==> src/rtl/multicycle_control_unit.sv <==
// Main control FSM of the multicycle RV32I core.
// Sequences fetch, decode, execute, memory and writeback from the IR opcode.
// It drives the ALU_Control inputs (ALU_CO_o, is_immediate_o) and every datapath
// mux select and enable. Fetch and data accesses stall on mem_ready_i.
//
// Ports:
//   clk, rst         - clock; asynchronous active-high reset (state -> FETCH)
//   opcode_i         - instr[6:0]; sampled only in DECODE and MEMADR
//   mem_ready_i      - memory completes the current access this cycle
//   pc_write_o       - unconditional PC load
//   pc_write_cond_o  - PC load gated by branch-taken
//   pc_source_o      - PC source: 0 = ALU result, 1 = ALUOut
//   ir_write_o       - IR / oldPC load
//   mem_read_o       - memory read request
//   mem_write_o      - memory write request
//   lorD_o           - address select: 0 = PC, 1 = ALUOut
//   reg_write_o      - register-file write enable
//   memto_reg_o      - rd source: 00 = ALUOut, 01 = MDR, 10 = PC
//   alu_src_a_o      - 00 = PC, 01 = oldPC, 10 = rs1, 11 = zero
//   alu_src_b_o      - 00 = rs2, 01 = 4, 10 = imm
//   ALU_CO_o         - 00 = add, 01 = branch, 10 = ALU op
//   is_immediate_o   - set only in EXEC_I
//   retire_o         - pulse in the final state of each legal instruction
//   illegal_o        - unknown opcode seen in DECODE
//   state_o          - current state (debug)
module multicycle_control_unit #(
  parameter int unsigned STATE_W = 4
) (
  input  logic               clk,
  input  logic               rst,
  input  logic [6:0]         opcode_i,
  input  logic               mem_ready_i,
  output logic               pc_write_o,
  output logic               pc_write_cond_o,
  output logic               pc_source_o,
  output logic               ir_write_o,
  output logic               mem_read_o,
  output logic               mem_write_o,
  output logic               lorD_o,
  output logic               reg_write_o,
  output logic [1:0]         memto_reg_o,
  output logic [1:0]         alu_src_a_o,
  output logic [1:0]         alu_src_b_o,
  output logic [1:0]         ALU_CO_o,
  output logic               is_immediate_o,
  output logic               retire_o,
  output logic               illegal_o,
  output logic [STATE_W-1:0] state_o
);

  localparam logic [6:0] OpLoad   = 7'b0000011;
  localparam logic [6:0] OpStore  = 7'b0100011;
  localparam logic [6:0] OpRType  = 7'b0110011;
  localparam logic [6:0] OpIType  = 7'b0010011;
  localparam logic [6:0] OpBranch = 7'b1100011;
  localparam logic [6:0] OpJal    = 7'b1101111;
  localparam logic [6:0] OpJalr   = 7'b1100111;
  localparam logic [6:0] OpLui    = 7'b0110111;
  localparam logic [6:0] OpAuipc  = 7'b0010111;

  // Encoding is visible on state_o, so enumerator order is significant.
  typedef enum logic [STATE_W-1:0] {
    StFetch,
    StDecode,
    StMemAdr,
    StMemRead,
    StMemWb,
    StMemWrite,
    StExecR,
    StExecI,
    StAluWb,
    StBranch,
    StJal,
    StJalr,
    StLui,
    StAuipc
  } state_e;

  state_e state_q, state_d;

  always_ff @(posedge clk or posedge rst) begin
    if (rst) begin
      state_q <= StFetch;
    end else begin
      state_q <= state_d;
    end
  end

  always_comb begin
    state_d         = state_q;
    pc_write_o      = 1'b0;
    pc_write_cond_o = 1'b0;
    pc_source_o     = 1'b0;
    ir_write_o      = 1'b0;
    mem_read_o      = 1'b0;
    mem_write_o     = 1'b0;
    lorD_o          = 1'b0;
    reg_write_o     = 1'b0;
    memto_reg_o     = 2'b00;
    alu_src_a_o     = 2'b00;
    alu_src_b_o     = 2'b00;
    ALU_CO_o        = 2'b00;
    is_immediate_o  = 1'b0;
    retire_o        = 1'b0;
    illegal_o       = 1'b0;

    unique case (state_q)
      StFetch: begin
        // PC + 4 is computed every cycle; PC and IR load only when the fetch lands.
        mem_read_o  = 1'b1;
        alu_src_b_o = 2'b01;
        ir_write_o  = mem_ready_i;
        pc_write_o  = mem_ready_i;
        if (mem_ready_i) state_d = StDecode;
      end
      StDecode: begin
        // Branch target oldPC + imm lands in ALUOut for BRANCH to use.
        alu_src_a_o = 2'b01;
        alu_src_b_o = 2'b10;
        unique case (opcode_i)
          OpLoad, OpStore: state_d = StMemAdr;
          OpRType:         state_d = StExecR;
          OpIType:         state_d = StExecI;
          OpBranch:        state_d = StBranch;
          OpJal:           state_d = StJal;
          OpJalr:          state_d = StJalr;
          OpLui:           state_d = StLui;
          OpAuipc:         state_d = StAuipc;
          default: begin
            state_d   = StFetch;
            illegal_o = 1'b1;
          end
        endcase
      end
      StMemAdr: begin
        alu_src_a_o = 2'b10;
        alu_src_b_o = 2'b10;
        state_d     = (opcode_i == OpStore) ? StMemWrite : StMemRead;
      end
      StMemRead: begin
        mem_read_o = 1'b1;
        lorD_o     = 1'b1;
        if (mem_ready_i) state_d = StMemWb;
      end
      StMemWb: begin
        reg_write_o = 1'b1;
        memto_reg_o = 2'b01;
        retire_o    = 1'b1;
        state_d     = StFetch;
      end
      StMemWrite: begin
        mem_write_o = 1'b1;
        lorD_o      = 1'b1;
        retire_o    = mem_ready_i;
        if (mem_ready_i) state_d = StFetch;
      end
      StExecR: begin
        alu_src_a_o = 2'b10;
        ALU_CO_o    = 2'b10;
        state_d     = StAluWb;
      end
      StExecI: begin
        alu_src_a_o    = 2'b10;
        alu_src_b_o    = 2'b10;
        ALU_CO_o       = 2'b10;
        is_immediate_o = 1'b1;
        state_d        = StAluWb;
      end
      StAluWb: begin
        reg_write_o = 1'b1;
        retire_o    = 1'b1;
        state_d     = StFetch;
      end
      StBranch: begin
        alu_src_a_o     = 2'b10;
        ALU_CO_o        = 2'b01;
        pc_write_cond_o = 1'b1;
        pc_source_o     = 1'b1;
        retire_o        = 1'b1;
        state_d         = StFetch;
      end
      StJal, StJalr: begin
        // Target computed this cycle while rd captures the already-incremented PC.
        alu_src_a_o = (state_q == StJalr) ? 2'b10 : 2'b01;
        alu_src_b_o = 2'b10;
        pc_write_o  = 1'b1;
        reg_write_o = 1'b1;
        memto_reg_o = 2'b10;
        retire_o    = 1'b1;
        state_d     = StFetch;
      end
      StLui: begin
        alu_src_a_o = 2'b11;
        alu_src_b_o = 2'b10;
        state_d     = StAluWb;
      end
      StAuipc: begin
        alu_src_a_o = 2'b01;
        alu_src_b_o = 2'b10;
        state_d     = StAluWb;
      end
      default: begin
        // Unreachable encodings: all outputs stay at 0 and we recover to FETCH.
        state_d = StFetch;
      end
    endcase
  end

  assign state_o = state_q;

endmodule
==> config.mk <==
export PLATFORM = asap7
export DESIGN_NAME = multicycle_control_unit
export DESIGN_NICKNAME = d
export VERILOG_FILES = /design/src/rtl/multicycle_control_unit.sv
export SDC_FILE = /design/constraint.sdc
export NUM_CORES = 1
export LEC_CHECK = 0
export ABC_AREA = 1
export BUFFER_PORTS_ARGS = -buffer_cell BUFx2_ASAP7_75t_R
export CORE_ASPECT_RATIO = 1.1
export CORE_MARGIN = 1.5
export CORE_UTILIZATION = 48
export CORNER = TC
export DETAILED_ROUTE_END_ITERATION = 7
export PLACE_DENSITY_LB_ADDON = 0.05
export SYNTH_ARGS = -nofsm -noshare
export SYNTH_HDL_FRONTEND = slang
export SYNTH_SLANG_ARGS = --single-unit
==> constraint.sdc <==
# times in ps, capacitances in fF
create_clock -name clk -period 280 [get_ports clk]
set_input_delay 28 -clock clk [delete_from_list [all_inputs] [get_ports clk]]
set_output_delay 28 -clock clk [all_outputs]
set_load 1 [all_outputs]
==> impl_metrics.ini, run 1 <==
[clocking]
clkSinkCount = 4
cts_max_path_buffers = 2
cts_tree = built
root_buffer = BUFx2
cts_buffers = 3
cts.clk_slew.worst_paths_ps = 9
skew_pair_late_insertion_delay_ps = 34
h-tree-depth = 1

[die]
pin_count = 33
initial_utilization_pct = 52.0
chipWidth_um = 7.21
core-area_sq_um = 18.0
placementRows = 16
die_area_sq_um = 55.0
floorplan.die.height_um = 7.63

[critical_path]
timing.critical_path.max_delay_family = simple AND/OR/NAND/NOR gates
worstSetupEndpointType = output pin
path_cells = NAND2x1 > NOR2x1 > NOR2x1 > INVx1 > AO21x1 > BUFx3
worst_ep_required_time_ps = 252
critPathMostFrequentCell = NOR2x1
critPathSlowestCell = DFFASRHQNx1
critPathKind = register to output pin
worst-path-buf-inv = 2
crit_path_start = state_o[1]
startpoint_kind_of_the_worst_setup_timing_path = register
worst_path_largest_cell_delay_ps = 79
worst-endpoint-arrival_ps = 249
regToRegStartpoint = state_o[1]
crit_fanout = 3

[placed_design]
numPortBuffers = 32
finalWeightedCongestion = 0.511
place_inst = 155
detailed_place.area_sq_um = 12.7
dpl_worst_slack_ps = 23.5
detailedPlacementHpwl_um = 201

[timing]
final-setup-viol-count = 0
hold_viol_final = 0
worst_clock_skew_ps = 1.23
worst-slew-pin-transition_ps = 60.9
worst_slew_margin_rel_pct = 81.0
max_freq_ghz = 3.61
period_share_pct = 98.8
maxSlewViolCount = 0
grt_setup_unrepaired = yes
timing.final.crit_period_ps = 277
setup_tns_ps = 0
setup_ws_ps = 3.28

[layout]
final-instance-count-excl-fill = 168
nNetsFinal = 148
share_of_layout_cells_above_drive_strength_1_pct = 51.5
largest_reg_flops = 4
n_antenna_cell = 0
syn_to_final_growth_pct = 49.9
stdcell_area_sq_um = 14.0

[yosys]
yosysTopAreaCellShare_pct = 16.2
seq_area_frac_synth_pct = 16.2
yosysTopAreaCell = DFFASRHQNx1
post_synth_main_area_contributors = DFFASRHQNx1 16%, NOR2x1 14%, NAND2x1 12%, OAI21x1 8.7%, AND2x2 5.6%
synth.avg_cell_area_sq_um = 0.105
postSynthRegisterBits = 4
synth_cell_type_count = 22
ys_warn_count = 1
synthCells = 89
post_synth_instance_area_sq_um = 9.35

[global_routing]
first_global_vias = 875
grt_max_degree = 8
grtUsageTotal_pct = 5.26
grt_remaining_overflow = 0
first_pass_grt_wire_length_um = 370

[pwr]
irDropWorstVdd_mv = 7.06
finalPower_mw = 0.235
power.leakage_nw = 13.6
p_per_area_nw_per_um2 = 16800

[detailed_routing]
detailroute.wirelength.m4_um = 20
vias = 895
drc_errors = 0
routed_via_density = 5.33
routedWlPerCell_um = 1.36
routed_wl_um = 228
dr.max_layer_used = M5
drt_pre_antenna_iters = 1
m3WireLength_um = 115
detailedRoute.firstIterationViolations = 0
wl_m2_um = 75
antenna_nets_post_route = 0

[flow_run]
max_cap_viol_count = 0

[min_path]
min-delay-path-class = input pin to asynchronous set/reset pin

[outcome]
outcome = completed
final timing paths:
kind                                    to  slack (ps)  cells after the start
max in group asynchronous       state_o[3]         251                      3
worst max-delay path              retire_o           3                      6
worst max register to register  state_o[2]          26                      7
min in group clk                state_o[0]          34                      4
worst min register to register  state_o[0]          93                      4
worst min-delay path            state_o[0]          16                      3
synthesized netlist by cell type:
cell / count
AND2x4: 1
AND3x1: 1
AND2x2: 6
INVx1: 9
AO21x1: 4
NOR2x1: 15
NAND2x1: 13
BUFx2: 2
OR5x1: 1
NOR2x2: 2
TIEHIx1: 1
OAI21x1: 7
OR2x2: 3
INVx6: 2
NAND3x1: 3
DFFASRHQNx1: 4
OR3x1: 3
OA21x2: 2
NAND2x2: 2
INVx4: 1
AOI21x1: 4
INVx2: 3
cells by family (layout without fill, tap and decap cells):
logic type      after synthesis  after routing  synth area share [%]
compound gates               17             17                  19.7
buf+inv                      17             61                  11.1
other cells                   1              4                 0.468
flops                         4              4                  16.2
simple gates                 50             50                  52.6
layer usage:
layer,vias up,GRT usage (%)
M7,-,0
M6,0,0
M5,0,2.44
M4,18,1.93
M3,55,11.6
M2,456,9.51
M1,366,-
stage by stage:
| step | util [%] | hold slack [ps] |
|---|---|---|
| 2_1_floorplan | - | 15.5 |
| 3_3_place_gp | 70.6 | 33.3 |
| 3_5_place_dp | 70.6 | 33.9 |
| 4_1_cts | 76.5 | 15.1 |
| 5_1_grt | 78.0 | 16.8 |
| 6_report | 78.0 | 15.7 |
final cells by class:
type / instances / area (sq um)
multi-input cells: 67 / 6.87
clock buffers: 3 / 0.219
well taps: 32 / 0.933
tie cells: 4 / 0.175
repair buffers: 43 / 3.41
inverters: 15 / 0.889
flip-flops and latches: 4 / 1.52
fillers: 123 / 3.95
where the power goes:
group	switching (mW)	internal, mW
Sequential	0.00489	0.0205
Clock	0.00609	0.0107
Combinational	0.104	0.0889
Total	0.115	0.120
layout by cell type (no fill, tap or decap), drive strengths merged, types with 2 or more instances in the layout:
cell,n
DFFASRHQN,4
NAND3,3
NOR2,17
OAI21,7
OA21,2
INV,15
NAND2,15
BUF,46
TIEHI,4
AOI21,4
AO21,4
OR2,3
AND2,7
OR3,3
worst min-delay path, stage by stage:
cell and delay [ps]:
BUFx2 15, BUFx2 17, INVx1 16
what timing repair did:
action | in CTS | in global routing
endpoints found under the hold margin | 4 | 0
resized for setup | 2 | 1
hold buffers | 1 | 0
setup endpoints to repair | 5 | 4
pin swaps | 2 | 3
setup buffers | 6 | 3
Power figures use the tool's default switching activity.
==> inputs of run 2 (changes only) <==
- CORE_UTILIZATION: 48 -> 43
- clock period: 280 -> 229 ps (I/O delays scaled with it)
==> impl_metrics.ini, run 2 (same netlist as run 1, synthesis figures left out) <==
[outcome]
outcome = complete, but fails checks
violated_checks = setup timing

[critical_path]
startpoint_kind_of_the_worst_setup_timing_path = register
worst-endpoint-arrival_ps = 233
worst-path-buf-inv = 3
timing.critical_path.max_delay_family = flip-flops
critPathSlowestCell = DFFASRHQNx1
critPathKind = register to output pin
worst_path_largest_cell_delay_ps = 68
crit_fanout = 4
worstSetupEndpointType = output pin
worst_ep_required_time_ps = 206
path_cells = BUFx3 > INVx6 > NOR2x2 > NAND2x1 > OA21x2 > NAND3x1 > BUFx2

[global_routing]
grt_max_degree = 7
grt_remaining_overflow = 0
first_global_vias = 953
first_pass_grt_wire_length_um = 399
grtUsageTotal_pct = 5.26

[pwr]
irDropWorstVdd_mv = 9.24
power.leakage_nw = 19.3
p_per_area_nw_per_um2 = 21500
finalPower_mw = 0.361

[clocking]
cts_tree = built
cts_buffers = 3
h-tree-depth = 1
clkSinkCount = 4
skew_pair_late_insertion_delay_ps = 34
cts.clk_slew.worst_paths_ps = 10
cts_max_path_buffers = 2
root_buffer = BUFx2

[timing]
grt_setup_unrepaired = yes
worst_slew_margin_rel_pct = 85.6
setup_ws_ps = -26.5
period_share_pct = 112
setup_tns_ps = -246
worst-slew-pin-transition_ps = 46.0
hold_viol_final = 0
final-setup-viol-count = 16
maxSlewViolCount = 0
worst_clock_skew_ps = 1.45
max_freq_ghz = 3.91
timing.final.crit_period_ps = 255

[detailed_routing]
antenna_nets_post_route = 0
drc_errors = 0
routedWlPerCell_um = 1.37
vias = 962
routed_wl_um = 264
routed_via_density = 4.98
drt_pre_antenna_iters = 2
detailedRoute.firstIterationViolations = 14

[layout]
layout_commonest_cell = BUFx3
largest_reg_flops = 4
nNetsFinal = 171
share_of_layout_cells_above_drive_strength_1_pct = 62.9
layout.area.seq_sq_um = 1.52
fill_cells = 112
n_antenna_cell = 0
syn_to_final_growth_pct = 80.0
multi_input_comb_area_sq_um = 7.16
most-common-layout-cells = 34 x BUFx3, 28 x BUFx2, 12 x NOR2x1

[min_path]
min-delay-path-class = input pin to asynchronous set/reset pin

[die]
placementRows = 17
initial_utilization_pct = 46.0
pin_count = 33
core-area_sq_um = 20.3
die_area_sq_um = 58.7
floorplan.die.height_um = 7.89
chipWidth_um = 7.45

[placed_design]
finalWeightedCongestion = 0.514
numPortBuffers = 32
detailedPlacementHpwl_um = 213

[flow_run]
max_cap_viol_count = 0
## run 2: cell count changes in the layout (fill, tap and decap cells not counted), moves of 2 or more
cell / previous run / this run
INVx1: 9 / 6
NAND2x2: 3 / 5
NOR2x1: 14 / 12
INVx2: 3 / 5
BUFx6f: 2 / 7
BUFx2: 35 / 28
BUFx3: 9 / 34
NOR2x2: 3 / 5
NAND2x1: 12 / 10
## run 2: worst register-to-register path, stage by stage (launching register included)
cell	delay (ps)
DFFASRHQNx1	58
BUFx6f	25
INVx4	10
NOR2x2	12
BUFx3	21
AND2x4	18
BUFx3	18
OAI21x1	25
OAI21x1	24
NAND2x2	13
## run 2: what timing repair did
item,CTS,global route
pin swaps,3,15
endpoints found under the hold margin,4,0
hold buffers,1,0
gates resized for setup,7,16
setup buffers,5,9
cloned,0,0
setup endpoints to repair,17,17
## run 2: worst paths after layout
check | start | end | slack (ps) | cells past startpoint
max | state_o[0] | alu_src_b_o[1] | -26 | 7
min | rst | state_o[0] | 9 | 3
max reg2reg | state_o[3] | state_o[2] | -13 | 9
min reg2reg | state_o[2] | state_o[2] | 94 | 3
max in group asynchronous | rst | state_o[1] | 206 | 3
min in group clk | mem_ready_i | state_o[0] | 27 | 4
## run 2: stage by stage
step / std cells / util, % / hold WS (ps) / setup slack (ps) / instance area (sq um)
after floorplan: 92 / - / 10.4 / 0.250 / 9.54
after global placement: 175 / 71.3 / 28.6 / -1.66 / 14.5
after detailed placement: 175 / 71.3 / 28.6 / -5.52 / 14.5
after CTS: 184 / 76.0 / 8.90 / -26.6 / 15.5
after global routing: 193 / 82.8 / 8.48 / -35.0 / 16.8
final: 193 / 82.8 / 9.47 / -26.5 / 16.8
## run 2: routing by layer
| layer | GRT usage [%] | vias up | routed length, um |
|---|---|---|---|
| M4 | 2.13 | 13 | 20 |
| M5 | 2.21 | 0 | 13 |
| M7 | 0 | - | 0 |
| M6 | 0 | 0 | 0 |
| M1 | - | 412 | - |
| M3 | 11.7 | 47 | 141 |
| M2 | 9.44 | 490 | 88 |
## run 2: final cells by class
| type | instances | share of cell area [%] |
|---|---|---|
| multi-input combinational | 67 | 42.5 |
| timing repair buffer | 66 | 34.6 |
| sequential | 4 | 9.01 |
| tap | 34 | 5.89 |
| inverter | 15 | 5.63 |
| clock buffer | 3 | 1.30 |
| tie | 4 | 1.04 |
## run 2: report_power, final
| part | switching [mW] | total, mW | internal, mW |
|---|---|---|---|
| Combinational | 0.150 | 0.311 | 0.160 |
| Sequential | 0.00428 | 0.0294 | 0.0251 |
| Clock | 0.00775 | 0.0209 | 0.0131 |
==> inputs of run 3 (changes only) <==
- clock period: 229 -> 210 ps (I/O delays scaled with it)
==> impl_metrics.ini, run 3 (same netlist as run 1, synthesis figures left out) <==
[clocking]
h-tree-depth = 1
cts_max_path_buffers = 2
clkSinkCount = 4
cts.clk_slew.worst_paths_ps = 10
cts_buffers = 3
root_buffer = BUFx2
cts_tree = built
skew_pair_late_insertion_delay_ps = 34

[global_routing]
grtUsageTotal_pct = 5.80
grt_max_degree = 8
grt_remaining_overflow = 0
first_global_vias = 1021
first_pass_grt_wire_length_um = 445

[critical_path]
crit_fanout = 7
worst_path_largest_cell_delay_ps = 80
critPathSlowestCell = DFFASRHQNx1
path_cells = INVx6 > NOR2x2 > AND2x4 > BUFx6f > AO21x1 > BUFx3
critPathKind = register to output pin
timing.critical_path.max_delay_family = flip-flops
startpoint_kind_of_the_worst_setup_timing_path = register
worstSetupEndpointType = output pin
worst_ep_required_time_ps = 189
worst-endpoint-arrival_ps = 242
worst-path-buf-inv = 3

[detailed_routing]
wl_m2_um = 96
drt_pre_antenna_iters = 3
routed_via_density = 5.11
m3WireLength_um = 148
detailroute.wirelength.m4_um = 24
drc_errors = 0
routed_wl_um = 277
vias = 1002
routedWlPerCell_um = 1.41
antenna_nets_post_route = 0
detailedRoute.firstIterationViolations = 10

[layout]
share_of_layout_cells_above_drive_strength_1_pct = 64.8
most-common-layout-cells = 40 x BUFx3, 18 x BUFx2, 14 x BUFx6f
final-instance-count-excl-fill = 196
nNetsFinal = 174
n_antenna_cell = 0
layout_commonest_cell = BUFx3
syn_to_final_growth_pct = 89.4
finalCoreUtilization_pct = 87.1
largest_reg_flops = 4

[placed_design]
place_inst = 177
finalWeightedCongestion = 0.517
dpl_worst_slack_ps = -26.3
numPortBuffers = 32
detailedPlacementHpwl_um = 221

[flow_run]
max_cap_viol_count = 0

[timing]
grt_setup_unrepaired = yes
setup_tns_ps = -748
max_freq_ghz = 3.81
final-setup-viol-count = 23
setup_ws_ps = -52.8
maxSlewViolCount = 0
worst_slew_margin_rel_pct = 80.6
hold_viol_final = 0
period_share_pct = 125
timing.final.crit_period_ps = 263
worst-slew-pin-transition_ps = 61.9
worst_clock_skew_ps = 1.62

[pwr]
irDropWorstVdd_mv = 10.8
power.leakage_nw = 21.1
p_per_area_nw_per_um2 = 25100

[die]
chipWidth_um = 7.45
pin_count = 33
initial_utilization_pct = 46.0
core-area_sq_um = 20.3
die_area_sq_um = 58.7
placementRows = 17
floorplan.die.height_um = 7.89

[outcome]
violated_checks = setup timing
outcome = complete, but fails checks

[min_path]
min-delay-path-class = input pin to asynchronous set/reset pin
==> run 3: cell count changes in the layout (fill, tap and decap cells not counted) <==
| cell | before | now |
|---|---|---|
| INVx3 | 1 | 0 |
| NOR2x1 | 12 | 11 |
| BUFx2 | 28 | 18 |
| BUFx6f | 7 | 14 |
| NOR2x2 | 5 | 6 |
| BUFx3 | 34 | 40 |
| INVx1 | 6 | 5 |
| INVx2 | 5 | 7 |
==> run 3: path summary, 6_finish.rpt <==
check | start | to | slack (ps) | cells after the start
setup / recovery | state_o[1] | retire_o | -53 | 6
hold / removal | rst | state_o[2] | 9 | 3
setup reg to reg | state_o[1] | state_o[0] | -40 | 7
hold reg to reg | state_o[2] | state_o[2] | 94 | 3
max in group asynchronous | rst | state_o[3] | 188 | 3
min in group clk | mem_ready_i | state_o[1] | 30 | 3
==> run 3: worst register-to-register path: stages (launching register included) <==
cell,delay [ps]
DFFASRHQNx1,80
INVx6,22
NOR2x2,25
AND2x4,28
BUFx3,18
OAI21x1,23
NOR2x1,19
AOI21x1,15
==> run 3: routing by layer <==
metal / global-route usage (%) / up-vias / part of all wire [%]
M1: - / 418 / -
M2: 10.4 / 518 / 35
M3: 13.8 / 53 / 53
M4: 2.00 / 13 / 8.7
M5: 1.62 / 0 / 2.5
M6: 0 / 0 / 0
M7: 0 / - / 0
==> run 3: through the flow <==
stage | hold WS [ps] | instance area, sq um | power, mW
after floorplan | 8.45 | 9.54 | 0.194
after global placement | 26.7 | 14.7 | 0.319
after detailed placement | 27.3 | 14.7 | 0.322
after CTS | 8.40 | 16.4 | 0.399
after global routing | 9.27 | 17.7 | 0.462
final | 8.56 | 17.7 | 0.444
==> run 3: what timing repair did <==
item	in CTS	in global routing
pin swaps	11	10
gates resized for setup	22	20
setup buffers	8	10
hold endpoints to repair	4	0
endpoints found under the setup margin	23	23
hold buffers	1	0
==> run 3: final cells by class <==
cell class	instances	area, sq um
inverter	15	0.948
timing repair buffer	69	6.63
tie	4	0.175
fill	92	2.62
multi-input combinational	67	7.22
clock buffer	3	0.219
tap	34	0.991
sequential	4	1.52
==> run 3: power breakdown <==
group / switching (mW) / internal (mW) / leakage (nW)
Combinational: 0.172 / 0.214 / 20.3
Sequential: 0.00771 / 0.0274 / 0.613
Clock: 0.00853 / 0.0143 / 0.205
Total: 0.188 / 0.255 / 21.1
